<file path="config.mk">
export PLATFORM = asap7
export DESIGN_NAME = mprj_io_arbiter
export DESIGN_NICKNAME = d
export VERILOG_FILES = /design/src/rtl/mprj_io_arb_pkg.sv /design/src/rtl/rr_pick.sv /design/src/rtl/mprj_io_arbiter.sv
export SDC_FILE = /design/constraint.sdc
export NUM_CORES = 1
export LEC_CHECK = 0
export BUFFER_PORTS_ARGS = -buffer_cell BUFx2_ASAP7_75t_R
export CAP_MARGIN = 20
export CORE_UTILIZATION = 37
export CORNER = BC
export DETAILED_ROUTE_END_ITERATION = 8
export PLACE_DENSITY_LB_ADDON = 0.2
export SLEW_MARGIN = 20
export SYNTH_ARGS = -nofsm -noshare
export SYNTH_HDL_FRONTEND = slang
export SYNTH_SLANG_ARGS = --single-unit
</file>
<file path="constraint.sdc">
# times in ps, capacitances in fF
create_clock -name wb_clk_i -period 540 [get_ports wb_clk_i]
set_input_delay 27 -clock wb_clk_i [delete_from_list [all_inputs] [get_ports wb_clk_i]]
set_output_delay 27 -clock wb_clk_i [all_outputs]
set_load 2 [all_outputs]
</file>
<file path="src/rtl/mprj_io_arb_pkg.sv">
`default_nettype none
// mprj_io_arb_pkg: shared types and bank-mapping constants for the user IO pad arbiter.
// Rev 1.0
package mprj_io_arb_pkg;

    typedef enum logic [1:0] {
        IDLE = 2'd0,
        OWN  = 2'd1,
        TURN = 2'd2
    } state_t;

    // Wrapper pad numbers covered by the shared bank, high to low.
    localparam int BANK_HI_MSB  = 37;
    localparam int BANK_HI_LSB  = 30;
    localparam int BANK_MID_MSB = 15;
    localparam int BANK_MID_LSB = 8;
    localparam int BANK_LO_MSB  = 7;
    localparam int BANK_LO_LSB  = 0;

    localparam int DEFAULT_PADS = (BANK_HI_MSB - BANK_HI_LSB + 1)
                                + (BANK_MID_MSB - BANK_MID_LSB + 1)
                                + (BANK_LO_MSB - BANK_LO_LSB + 1);

    function automatic int onehot_idx(input logic [7:0] vec);
        int idx;
        idx = 0;
        for (int i = 0; i < 8; i++) begin
            if (vec[i]) idx = i;
        end
        return idx;
    endfunction

endpackage
`default_nettype wire

</file>
<file path="src/rtl/rr_pick.sv">
`default_nettype none
// rr_pick: combinational round-robin selector, first request at or above ptr, wrapping.
// Rev 1.0
module rr_pick #(
    parameter int NREQ = 4
) (
    input  logic [NREQ-1:0]         req,
    input  logic [$clog2(NREQ)-1:0] ptr,
    output logic [NREQ-1:0]         winner,
    output logic                    valid
);

    always_comb begin
        int idx;
        idx    = 0;
        winner = '0;
        valid  = 1'b0;
        for (int i = 0; i < NREQ; i++) begin
            idx = int'(ptr) + i;
            if (idx >= NREQ) idx = idx - NREQ;
            if (!valid && req[idx]) begin
                winner[idx] = 1'b1;
                valid       = 1'b1;
            end
        end
    end

endmodule
`default_nettype wire

</file>
<file path="src/rtl/mprj_io_arbiter.sv">
`default_nettype none
// mprj_io_arbiter: round-robin time-sharing of the 24-pad user IO bank with hold timeout
// and a forced high-Z turnaround between owners.  Rev 1.0
module mprj_io_arbiter
    import mprj_io_arb_pkg::*;
#(
    parameter int NREQ     = 4,
    parameter int PADS     = DEFAULT_PADS,
    parameter int TURN_CYC = 2,
    parameter int HOLD_MAX = 255
) (
    input  logic                 wb_clk_i,
    input  logic                 wb_rst_ni,
    input  logic [NREQ-1:0]      req_i,
    input  logic [NREQ*PADS-1:0] req_out_i,
    input  logic [NREQ*PADS-1:0] req_oeb_i,
    output logic [NREQ-1:0]      grant_o,
    output logic [PADS-1:0]      io_out,
    output logic [PADS-1:0]      io_oeb,
    output logic [2:0]           irq
);

    localparam int PW = $clog2(NREQ);
    localparam int HW = (HOLD_MAX > 0) ? $clog2(HOLD_MAX + 1) : 1;
    localparam int TW = $clog2(TURN_CYC + 1);

    state_t          state;
    logic [PW-1:0]   ptr;
    logic [PW-1:0]   owner;
    logic [HW-1:0]   hold;
    logic [TW-1:0]   turn;

    logic [NREQ-1:0] pick_onehot;
    logic            pick_valid;
    logic [PW-1:0]   pick_idx;
    logic [PW-1:0]   next_ptr;
    logic [PW-1:0]   sel_idx;
    logic [PADS-1:0] sel_out;
    logic [PADS-1:0] sel_oeb;
    logic [HW-1:0]   hold_inc;
    logic            owner_req;
    logic            others_req;
    logic            timeout;
    logic            last_turn;
    logic            grant_now;

    rr_pick #(
        .NREQ (NREQ)
    ) u_rr_pick (
        .req    (req_i),
        .ptr    (ptr),
        .winner (pick_onehot),
        .valid  (pick_valid)
    );

    assign pick_idx = PW'(onehot_idx(8'(pick_onehot)));
    assign next_ptr = (pick_idx == PW'(NREQ - 1)) ? '0 : pick_idx + 1'b1;

    // Pad data comes from the incoming owner on a grant edge, else the sitting owner.
    assign sel_idx = (state == OWN) ? owner : pick_idx;
    assign sel_out = req_out_i[int'(sel_idx)*PADS +: PADS];
    assign sel_oeb = req_oeb_i[int'(sel_idx)*PADS +: PADS];

    // Counter value after this cycle's increment; timeout fires on the HOLD_MAX-th OWN cycle.
    assign hold_inc   = (hold == HW'(HOLD_MAX)) ? hold : hold + 1'b1;
    assign timeout    = (HOLD_MAX != 0) && (hold_inc == HW'(HOLD_MAX));
    assign owner_req  = req_i[owner];
    assign others_req = |(req_i & ~grant_o);
    assign last_turn  = (turn == TW'(TURN_CYC - 1));
    assign grant_now  = pick_valid && ((state == IDLE) || ((state == TURN) && last_turn));

    always_ff @(posedge wb_clk_i or negedge wb_rst_ni) begin
        if (!wb_rst_ni) begin
            state   <= IDLE;
            ptr     <= '0;
            owner   <= '0;
            hold    <= '0;
            turn    <= '0;
            grant_o <= '0;
            io_out  <= '0;
            io_oeb  <= '1;
            irq     <= '0;
        end else begin
            irq <= '0;
            if (grant_now) begin
                state   <= OWN;
                owner   <= pick_idx;
                ptr     <= next_ptr;
                hold    <= '0;
                grant_o <= pick_onehot;
                io_out  <= sel_out;
                io_oeb  <= sel_oeb;
                irq[1]  <= 1'b1;
            end else begin
                case (state)
                    OWN: begin
                        if (!owner_req || (timeout && others_req)) begin
                            state   <= TURN;
                            turn    <= '0;
                            grant_o <= '0;
                            io_out  <= '0;
                            io_oeb  <= '1;
                            // A voluntary release in the timeout cycle is not a preemption.
                            irq[0]  <= owner_req;
                        end else begin
                            hold   <= hold_inc;
                            io_out <= sel_out;
                            io_oeb <= sel_oeb;
                        end
                    end
                    TURN: begin
                        if (last_turn) state <= IDLE;
                        else           turn  <= turn + 1'b1;
                    end
                    default: state <= IDLE;
                endcase
            end
        end
    end

endmodule
`default_nettype wire
</file>
Yosys cells after proc, flatten, opt, wreduce, memory -nomap -nowiden --
Index checks and enable logic that the tools add are counted.
Storage, ports and cells: logic and storage cells 140, bits in registers 70, output and inout bits 55
Operators by class: add/sub/neg operators 10, reductions and logical operators 25, bitwise logic cells 6, eq/ne operators 11, shift-type cells 2, multipliers 1, muxes and demuxes 63, magnitude comparators 13
Operators with widths (count):
- 2-to-1 mux 24 bit | 6
- greater-or-equal comparator 32 x 1 -> 1 bit, second input constant | 4
- < comparator 32 x 4 -> 1 bit, second input constant | 4
- 2-to-1 mux 32 bit | 4
- greater-or-equal comparator 32 x 4 -> 1 bit, second input constant | 3
- indexed part select 96 x 32 -> 24 bit | 1
- indexed part select 96 x 8 -> 24 bit | 1
- subtractor 32 x 4 -> 32 bit, second input constant | 3
- 2-to-1 mux 8 bit | 4
- 2-to-1 mux 4 bit | 7
- 2-to-1 mux 1 bit | 22
- 2-to-1 mux 2 bit | 9
- equality test 8 bit, second input constant | 2
- OR 4 bit | 3
- binary-select mux 1 bit (select 2 bit) | 5
- logical AND 1 bit | 10
- adder 8 x 1 -> 8 bit, second input constant | 1
- demux 1 bit (select 2 bit) | 4
- case mux 2 bit (2 select lines) | 2
- adder 2 x 2 -> 3 bit, second input constant | 2
- AND reduction 2 bit | 3
- nonzero test 2 bit | 3
- adder 2 x 1 -> 2 bit, second input constant | 2
- AND 4 bit | 1
- 18 further kinds | 25

Logic depth before layout (Yosys ltp) --
Gate-level depths: netlist (run 1).
depth in word-level cells 24, gate-level depth with buffers 9

By module --
From an unflattened synthesis (run 1), not the netlist that was laid out.
Second synthesis, totals: cells, all modules 627, area, all modules 84.360 µm²
By module, submodules not included:
- mprj_io_arbiter | area each 82.202 µm², instances 1, sequential area each 26.536 µm², cells an instance 607
- rr_pick | area each 2.158 µm², instances 1, sequential area each 0.000 µm², cells an instance 20

Worst setup path after synthesis (run 1) --
Ideal clock, no wire load.
kind register to register, start point register hold[0], end point register io_oeb[10], stages on the path, launching flop included 9, library setup time 14.6 ps, clock period less this slack 228.6 ps, setup slack 311.4 ps, arrival 213.9 ps, cells stage by stage DFFASRHQNx1 > BUFx4f > OR4x1 > OAI22x1 > OA211x2 > AO21x2 > BUFx2 > AND3x1 > OR3x1
Between the ends: word-level cells in the longest chain between the ends 8, elaborated cells on any way between the ends 9, those cells by class 1 x add/sub; 2 x eq/ne; 4 x mux; 2 x reduce/logical
RTL lines:
- start, declared | line mprj_io_arbiter.sv:30 | logic [HW-1:0] hold;
- start signal, assigned | line mprj_io_arbiter.sv:106 | hold <= hold_inc;
- adder 8 x 1 -> 8 bit / equality test 8 bit (equally long branches) | line mprj_io_arbiter.sv:65 | assign hold_inc = (hold == HW'(HOLD_MAX)) ? hold : hold + 1'b1;
- 2-to-1 mux 8 bit (*) | line mprj_io_arbiter.sv:65
- equality test 8 bit (*) | line mprj_io_arbiter.sv:66 | assign timeout = (HOLD_MAX != 0) && (hold_inc == HW'(HOLD_MAX));
- logical AND 1 bit (*) | line mprj_io_arbiter.sv:97 | if (!owner_req || (timeout && others_req)) begin
- logical OR 1 bit (*) | line mprj_io_arbiter.sv:97
- 2-to-1 mux 24 bit (*) | line mprj_io_arbiter.sv:97
- 2-to-1 mux 24 bit (*) | line mprj_io_arbiter.sv:95 | case (state)
- 2-to-1 mux 24 bit (*) | line mprj_io_arbiter.sv:85 | if (grant_now) begin
- end signal, assigned | line mprj_io_arbiter.sv:92 | io_oeb <= sel_oeb;
- end signal, assigned | line mprj_io_arbiter.sv:108 | io_oeb <= sel_oeb;
- end, declared | line mprj_io_arbiter.sv:19 | output logic [PADS-1:0] io_oeb,
Every way passes the cells marked *; elsewhere a longest branch is shown, timed or not. The select of a mux whose other input is x is not followed. A chain may end at the register's enable or synchronous reset.

Worst setup path in the final report (run 1) --
start point register hold[0], end point register io_out[9]
Between the ends: word-level cells in the longest chain between the ends 8, elaborated cells on any way between the ends 9, those cells by class 1 x add/sub; 2 x eq/ne; 4 x mux; 2 x reduce/logical
RTL lines:
- adder 8 x 1 -> 8 bit / equality test 8 bit (equally long branches) | line mprj_io_arbiter.sv:65
- 2-to-1 mux 8 bit (*) | line mprj_io_arbiter.sv:65
- equality test 8 bit (*) | line mprj_io_arbiter.sv:66
- logical AND 1 bit (*) | line mprj_io_arbiter.sv:97
- logical OR 1 bit (*) | line mprj_io_arbiter.sv:97
- 2-to-1 mux 24 bit (*) | line mprj_io_arbiter.sv:97
- 2-to-1 mux 24 bit (*) | line mprj_io_arbiter.sv:95
- 2-to-1 mux 24 bit (*) | line mprj_io_arbiter.sv:85
- end signal, assigned | line mprj_io_arbiter.sv:91 | io_out <= sel_out;
- end signal, assigned | line mprj_io_arbiter.sv:107 | io_out <= sel_out;
- end, declared | line mprj_io_arbiter.sv:18 | output logic [PADS-1:0] io_out,
Marks and branches as above.

==> reports/metrics.yaml, run 1 <==
status:
  outcome: "finished, final reports clean"
clocking:
  cts_resized: 0
  cts_hold_buffers: 1
  numCtsBuffers: 9
  cts_tree: "done"
  path_clk_slew_ps: 18
  cts_setup_buffers: 0
  cts_sinks: 70
  clockRootBuffer: "BUFx4"
  htreeDepth: 3
  clock_path_buffers: 2
  clock_latency_ps: 47
timing:
  rsz0062_at_grt: "no"
  final.setup.tns_ps: 0
  slew_viol_final: 0
  worst_pin_slew_ps: 173
  fmax_mhz: 3020
  fin_crit_ps: 331
  finalSetupViolCount: 0
  timing.final.crit_share_pct: 61.3
  hold_viol: 0
  finClkSkew_ps: 2.93
  slew_headroom_pct: 46.1
grt:
  grt_max_degree: 74
  grt_pass1_vias: 7289
  gr-total-overflow: 0
  grt_usage_pct: 10.5
  grt_pass1_wl_um: 3840
min_path:
  hp-class: "in -> async"
final_layout:
  synthToLayoutAreaGrowth_pct: 27.3
  mostFrequentLayoutCell: "BUFx2"
  final_util_pct: 47.7
  antenna_cells: 0
  drive_above_1_share_pct: 47.6
  fin_cells: 1067
  mostFrequentLayoutCells: "BUFx2 (253), AND3x1 (106), OA21x2 (78), DFFASRHQNx1 (70), TIEHIx1 (70)"
  nets: 1150
setup_path:
  reg2reg_slack_ps: 209
  ff2ff_path_depth: 6
  cp_slowest_cell: "DFFASRHQNx1"
  end_kind: "register"
  crit_path_cell_trace: "OR5x1 > AOI221x1 > OA211x2 > AO21x2 > NAND2x2 > AO32x1"
  cpPeakStageDelay_ps: 71
  worstPathRequired_ps: 573
  cp-start-kind: "register"
  crit_fanout: 42
  critPathArrivalTime_ps: 364
  critical_path.top_delay_family: "compound AO/OA/AOI/OAI gates"
  reg2reg_from: "hold[0]"
  worstReg2RegEnd: "io_out[9]"
  worst-path-buf-inv: 0
  crit_type: "reg -> reg"
floorplan:
  die_width_um: 17.0
  start_util_pct: 37.5
  fp-row-count: 55
  ios: 253
  coreArea_um2: 222
  die_area_um2: 289
  die_h_um: 17.0
job:
  cap_viol_max_count: 0
power:
  p_leak_nw: 59.4
  p_total_mw: 2.00
  power_density_nw_per_um2: 18900
  ir_drop_uv: 4970
place:
  routabilityCongestion: 0.541
  dpl.hpwl_um: 1790
  port_buffers: 251
  dp.cells: 1046
logic_synthesis:
  yosysSeqAreaShare_pct: 31.9
  syn_area_per_cell_um2: 0.123
  ys_types: 37
  synth_flop_cell: "DFFASRHQNx1"
  yosysWarnings: 1
  ys_ff_latch: 70
  netlist_area_um2: 83.2
  syn_inst: 677
  synthArstFlopShare_pct: 100
drt:
  vias: 8122
  wl_per_cell_um: 2.44
  drt_first_pass_iters: 4
  route.detailed.drc: 0
  viasPerCell: 7.61
  postRouteAntennaNets: 0
  drt-total-wl_um: 2600
  drtIter0Drc: 236
-- metrics by stage --
stage	instance area (um2)	hold slack, ps	setup slack (ps)
floorplan	86.2	1.21	311
global placement	102	40.5	216
detailed placement	103	39.8	216
CTS	105	7.81	212
global route	106	5.15	200
finish	106	5.70	209
-- worst reg2reg max path: cells and delay by family, from the launching register on --
kind             cells  stage delay [ps]
AO/OA/AOI/OAI        4              149
flip-flops           1               71
AND/OR/NAND/NOR      2               98
-- cells in the mapped netlist (5+ instances only) --
master / number / area (um2)
OA211x2: 54 / 6.30
AND2x2: 29 / 2.54
OAI21x1: 7 / 0.816
BUFx2: 52 / 3.79
OR3x1: 58 / 5.07
INVx1: 66 / 2.89
AOI21x1: 7 / 0.816
OR4x1: 5 / 0.510
OA21x2: 78 / 7.96
AO32x1: 26 / 3.03
BUFx6f: 9 / 1.31
AO21x1: 8 / 0.700
AND3x1: 106 / 9.27
DFFASRHQNx1: 70 / 26.5
BUFx3: 6 / 0.525
NAND2x1: 33 / 2.89
NOR2x1: 6 / 0.525
AO221x1: 26 / 3.79
-- how the worst max path moves through the flow --
stage	slack [ps]	end	start	cells after the start
final	209	io_out[9]	hold[0]	6
after global routing	200	io_out[4]	hold[0]	6
after CTS	212	io_out[9]	hold[0]	6
after detailed placement	216	io_out[23]	hold[0]	6
after global placement	216	io_out[9]	ptr[1]	6
after floorplan	311	io_oeb[10]	hold[0]	8
-- routing by layer --
metal | wire (um) | track usage, % | part of all wire [%] | vias to the layer above
M7 | 0 | 0 | 0 | -
M6 | 0 | 0 | 0 | 4
M5 | 218 | 5.13 | 8.4 | 4
M4 | 290 | 2.53 | 11 | 205
M3 | 1170 | 19.4 | 45 | 674
M2 | 923 | 25.0 | 36 | 4286
M1 | - | - | - | 2949
-- final cells by class --
type,instances,area [um2]
fillers,1298,116
multi-input cells,468,47.7
flip-flops and latches,70,26.5
repair buffers,264,20.5
well taps,110,3.21
tie cells,71,3.11
inverters,68,3.00
clock buffers,14,1.75
clock inverters,2,0.146
-- registers in the layout, summed over array words and instances (netlist names) --
signal   count
state        2
turn         2
grant_o      4
hold         8
io_out      24
irq          2
ptr          2
io_oeb      24
owner        2
-- report_power, final --
part / switching, mW / internal (mW) / leakage, nW / total, mW
Combinational: 0.704 / 0.738 / 49.8 / 1.44
Sequential: 0.0696 / 0.331 / 8.09 / 0.401
Clock: 0.0741 / 0.0812 / 1.51 / 0.155
Total: 0.847 / 1.15 / 59.4 / 2.00
-- cells by family (layout without fill, tap and decap cells) --
family	count (synthesis)	after routing	share of synthesized area [%]
simple gates	245	245	26.2
compound gates	222	222	31.0
buf+inv	137	348	10.7
flops	70	70	31.9
other cells	2	71	0.105
xor+xnor	1	1	0.193
(Power assumes the default switching activity.)
==> inputs of run 2 (changes only) <==
==> constraint.sdc (replaced) <==
# times in ps, capacitances in fF
create_clock -name wb_clk_i -period 278 [get_ports wb_clk_i]
set_input_delay 13.9 -clock wb_clk_i [delete_from_list [all_inputs] [get_ports wb_clk_i]]
set_output_delay 13.9 -clock wb_clk_i [all_outputs]
set_load 2 [all_outputs]
==> run 2 against run 1 <==
  * Cell count grew 4.3%
  * Combinational power increased by 95%
  * Register-to-register slack lost 190 ps
  * Die area is the same
  * Via count increased by 0.62%
  * Critical endpoint is now io_out[15]
  * Critical path depth unchanged
  * Sequential power rose by 92%
  * Design area grew 3.1%
  * Worst setup slack lost 190 ps
  * Count of clock-buffer cells in the layout rose by 1
  * Sequential share of layout area is 0.76 points lower
  * Wire length increased by 0.77%
==> reports/metrics.yaml, run 2 (same netlist as run 1, synthesis figures left out) <==
status:
  outcome: "finished, final reports clean"
clocking:
  cts_tree: "done"
  htreeDepth: 3  # unchanged
  cts_hold_buffers: 24  # +23
  clock_latency_ps: 48  # about the same
  cts_sinks: 70  # unchanged
  clock_path_buffers: 2  # unchanged
  numCtsBuffers: 9  # unchanged
  cts_resized: 0  # unchanged
  path_clk_slew_ps: 18  # about the same
  cts_setup_buffers: 0  # unchanged
  clockRootBuffer: "BUFx4"
setup_path:
  worstPathRequired_ps: 312  # -261 ps
  cp-start-kind: "register"
  cpPeakStageDelay_ps: 65  # -6 ps
  crit_fanout: 25  # -40%
  end_kind: "register"
  crit_type: "reg -> reg"
  crit_path_cell_trace: "OR5x1 > AOI221x1 > OA211x2 > AO21x2 > NAND2x2 > AO32x1"
  critPathArrivalTime_ps: 298  # -66 ps
  cp_slowest_cell: "DFFASRHQNx1"
drt:
  drt-total-wl_um: 2620  # +0.77%
  drtIter0Drc: 233  # -1.3%
  viasPerCell: 7.34  # -3.5%
  drt_first_pass_iters: 4  # unchanged
  vias: 8172  # +0.62%
  route.detailed.drc: 0  # unchanged
  wl_per_cell_um: 2.35  # -3.4%
  postRouteAntennaNets: 0  # unchanged
grt:
  grt_usage_pct: 10.7  # +0.19 points
  grt_pass1_vias: 7574  # +3.9%
  grt_max_degree: 43  # -42%
  gr-total-overflow: 0  # unchanged
  grt_pass1_wl_um: 3900  # +1.5%
power:
  switchingPower_mw: 1.65  # +95%
  p_leak_nw: 61.8  # +4.0%
  power_density_nw_per_um2: 35700  # +89%
  p_total_mw: 3.90  # +95%
  intPower_mw: 2.25  # +95%
  switching_share_pct: 42.4  # about the same
  combPwrFrac_pct: 72.0  # -0.2 points
  clkPwrFrac_pct: 8.3  # +0.5 points
  ir_drop_uv: 8910  # +79%
  p_seq_share_pct: 19.7  # -0.4 points
job:
  cap_viol_max_count: 0  # unchanged
timing:
  worst_pin_slew_ps: 164  # -8.79 ps
  slew_headroom_pct: 48.8  # +2.7 points
  final.setup.tns_ps: 0  # unchanged
  fin_crit_ps: 264  # -67.3 ps
  fmax_mhz: 3790  # +26%
  timing.final.crit_share_pct: 94.9  # +34 points
  slew_viol_final: 0  # unchanged
  finClkSkew_ps: 3.08  # +0.148 ps
  rsz0062_at_grt: "no"
  finalSetupViolCount: 0  # unchanged
  hold_viol: 0  # unchanged
  worst_slack_ps: 14.3  # -195 ps
place:
  dp.cells: 1070  # +2.3%
  dpl.hpwl_um: 1910  # +6.6%
  port_buffers: 251  # unchanged
  pre_cts_slack_ps: 24.3  # -192 ps
  routabilityCongestion: 0.550  # +1.7%
final_layout:
  synthToLayoutAreaGrowth_pct: 31.3
  multiInputGateArea_um2: 47.7  # unchanged
  antenna_cells: 0  # unchanged
  nets: 1196  # +4.0%
  fin_cells: 1113  # +4.3%
  mostFrequentLayoutCells: "BUFx2 (280), AND3x1 (106), OA21x2 (78), DFFASRHQNx1 (70), TIEHIx1 (70)"
  reg_top3: "io_oeb (24), io_out (24), hold (8)"
  fill_cells: 1318  # +1.5%
  mostFrequentLayoutCell: "BUFx2"
  drive_above_1_share_pct: 50.0  # +2.4 points
  regArea_um2: 26.5  # unchanged
floorplan:
  die_area_um2: 289  # unchanged
  die_h_um: 17.0  # unchanged
  fp-row-count: 55  # unchanged
  coreArea_um2: 222  # unchanged
  die_width_um: 17.0  # unchanged
  start_util_pct: 37.5  # unchanged
  ios: 253  # unchanged
min_path:
  hp-class: "in -> reg"
-- run 2: cell types whose count changed in the layout (fill, tap and decap cells not counted), sizes merged --
cell,change
INV,-1
BUF,+47
-- run 2: final cells by class --
cell class	instances	share of cell area (%)
Tap cell	110	2.94
Clock buffer	15	1.83
Multi-Input combinational cell	468	43.7
Tie cell	71	2.84
Clock inverter	1	0.0667
Sequential cell	70	24.3
Inverter	68	2.75
Timing Repair Buffer	310	21.6
-- run 2: critical path: cells and delay by family (launching register included) --
kind | cells | cell delay [ps]
AO/OA/AOI/OAI | 4 | 106
AND/OR/NAND/NOR | 2 | 69
flip-flops | 1 | 65
-- run 2: path summary, 6_finish.rpt --
path	start	endpoint	slack (ps)	cells past startpoint
worst max-delay path	hold[1]	io_out[15]	14	6
worst min-delay path	req_out_i[10]	io_out[10]	7	4
worst max register to register	hold[1]	io_out[15]	14	6
worst min register to register	turn[1]	turn[1]	41	1
max in group asynchronous	wb_rst_ni	hold[5]	199	3
min in group asynchronous	wb_rst_ni	owner[1]	13	2
-- run 2: per-stage QoR --
stage,hold slack (ps),area [um2],utilization (%)
detailed placement,40.4,105,47.4
CTS,0.426,109,49.1
global route,4.84,109,49.2
global placement,40.3,105,47.4
finish,7.18,109,49.2
floorplan,-11.9,86.2,-
-- run 2: power by group through the flow --
stage                     Combinational (mW)  Clock, mW  Sequential [mW]
after floorplan                         2.40          0            0.749
after global placement                  2.79          0            0.778
after detailed placement                2.79          0            0.780
after CTS                               2.81      0.327            0.770
after global routing                    2.93      0.338            0.780
final                                   2.81      0.323            0.770
-- run 2: routing by layer --
layer	part of all wire, %	wire, um	GRT usage (%)	up-vias
M5	9.1	239	5.37	2
M6	0	0	0	2
M4	10	270	3.26	203
M2	35	910	23.6	4301
M1	-	-	-	3041
M7	0	0	0	-
M3	46	1200	20.6	623
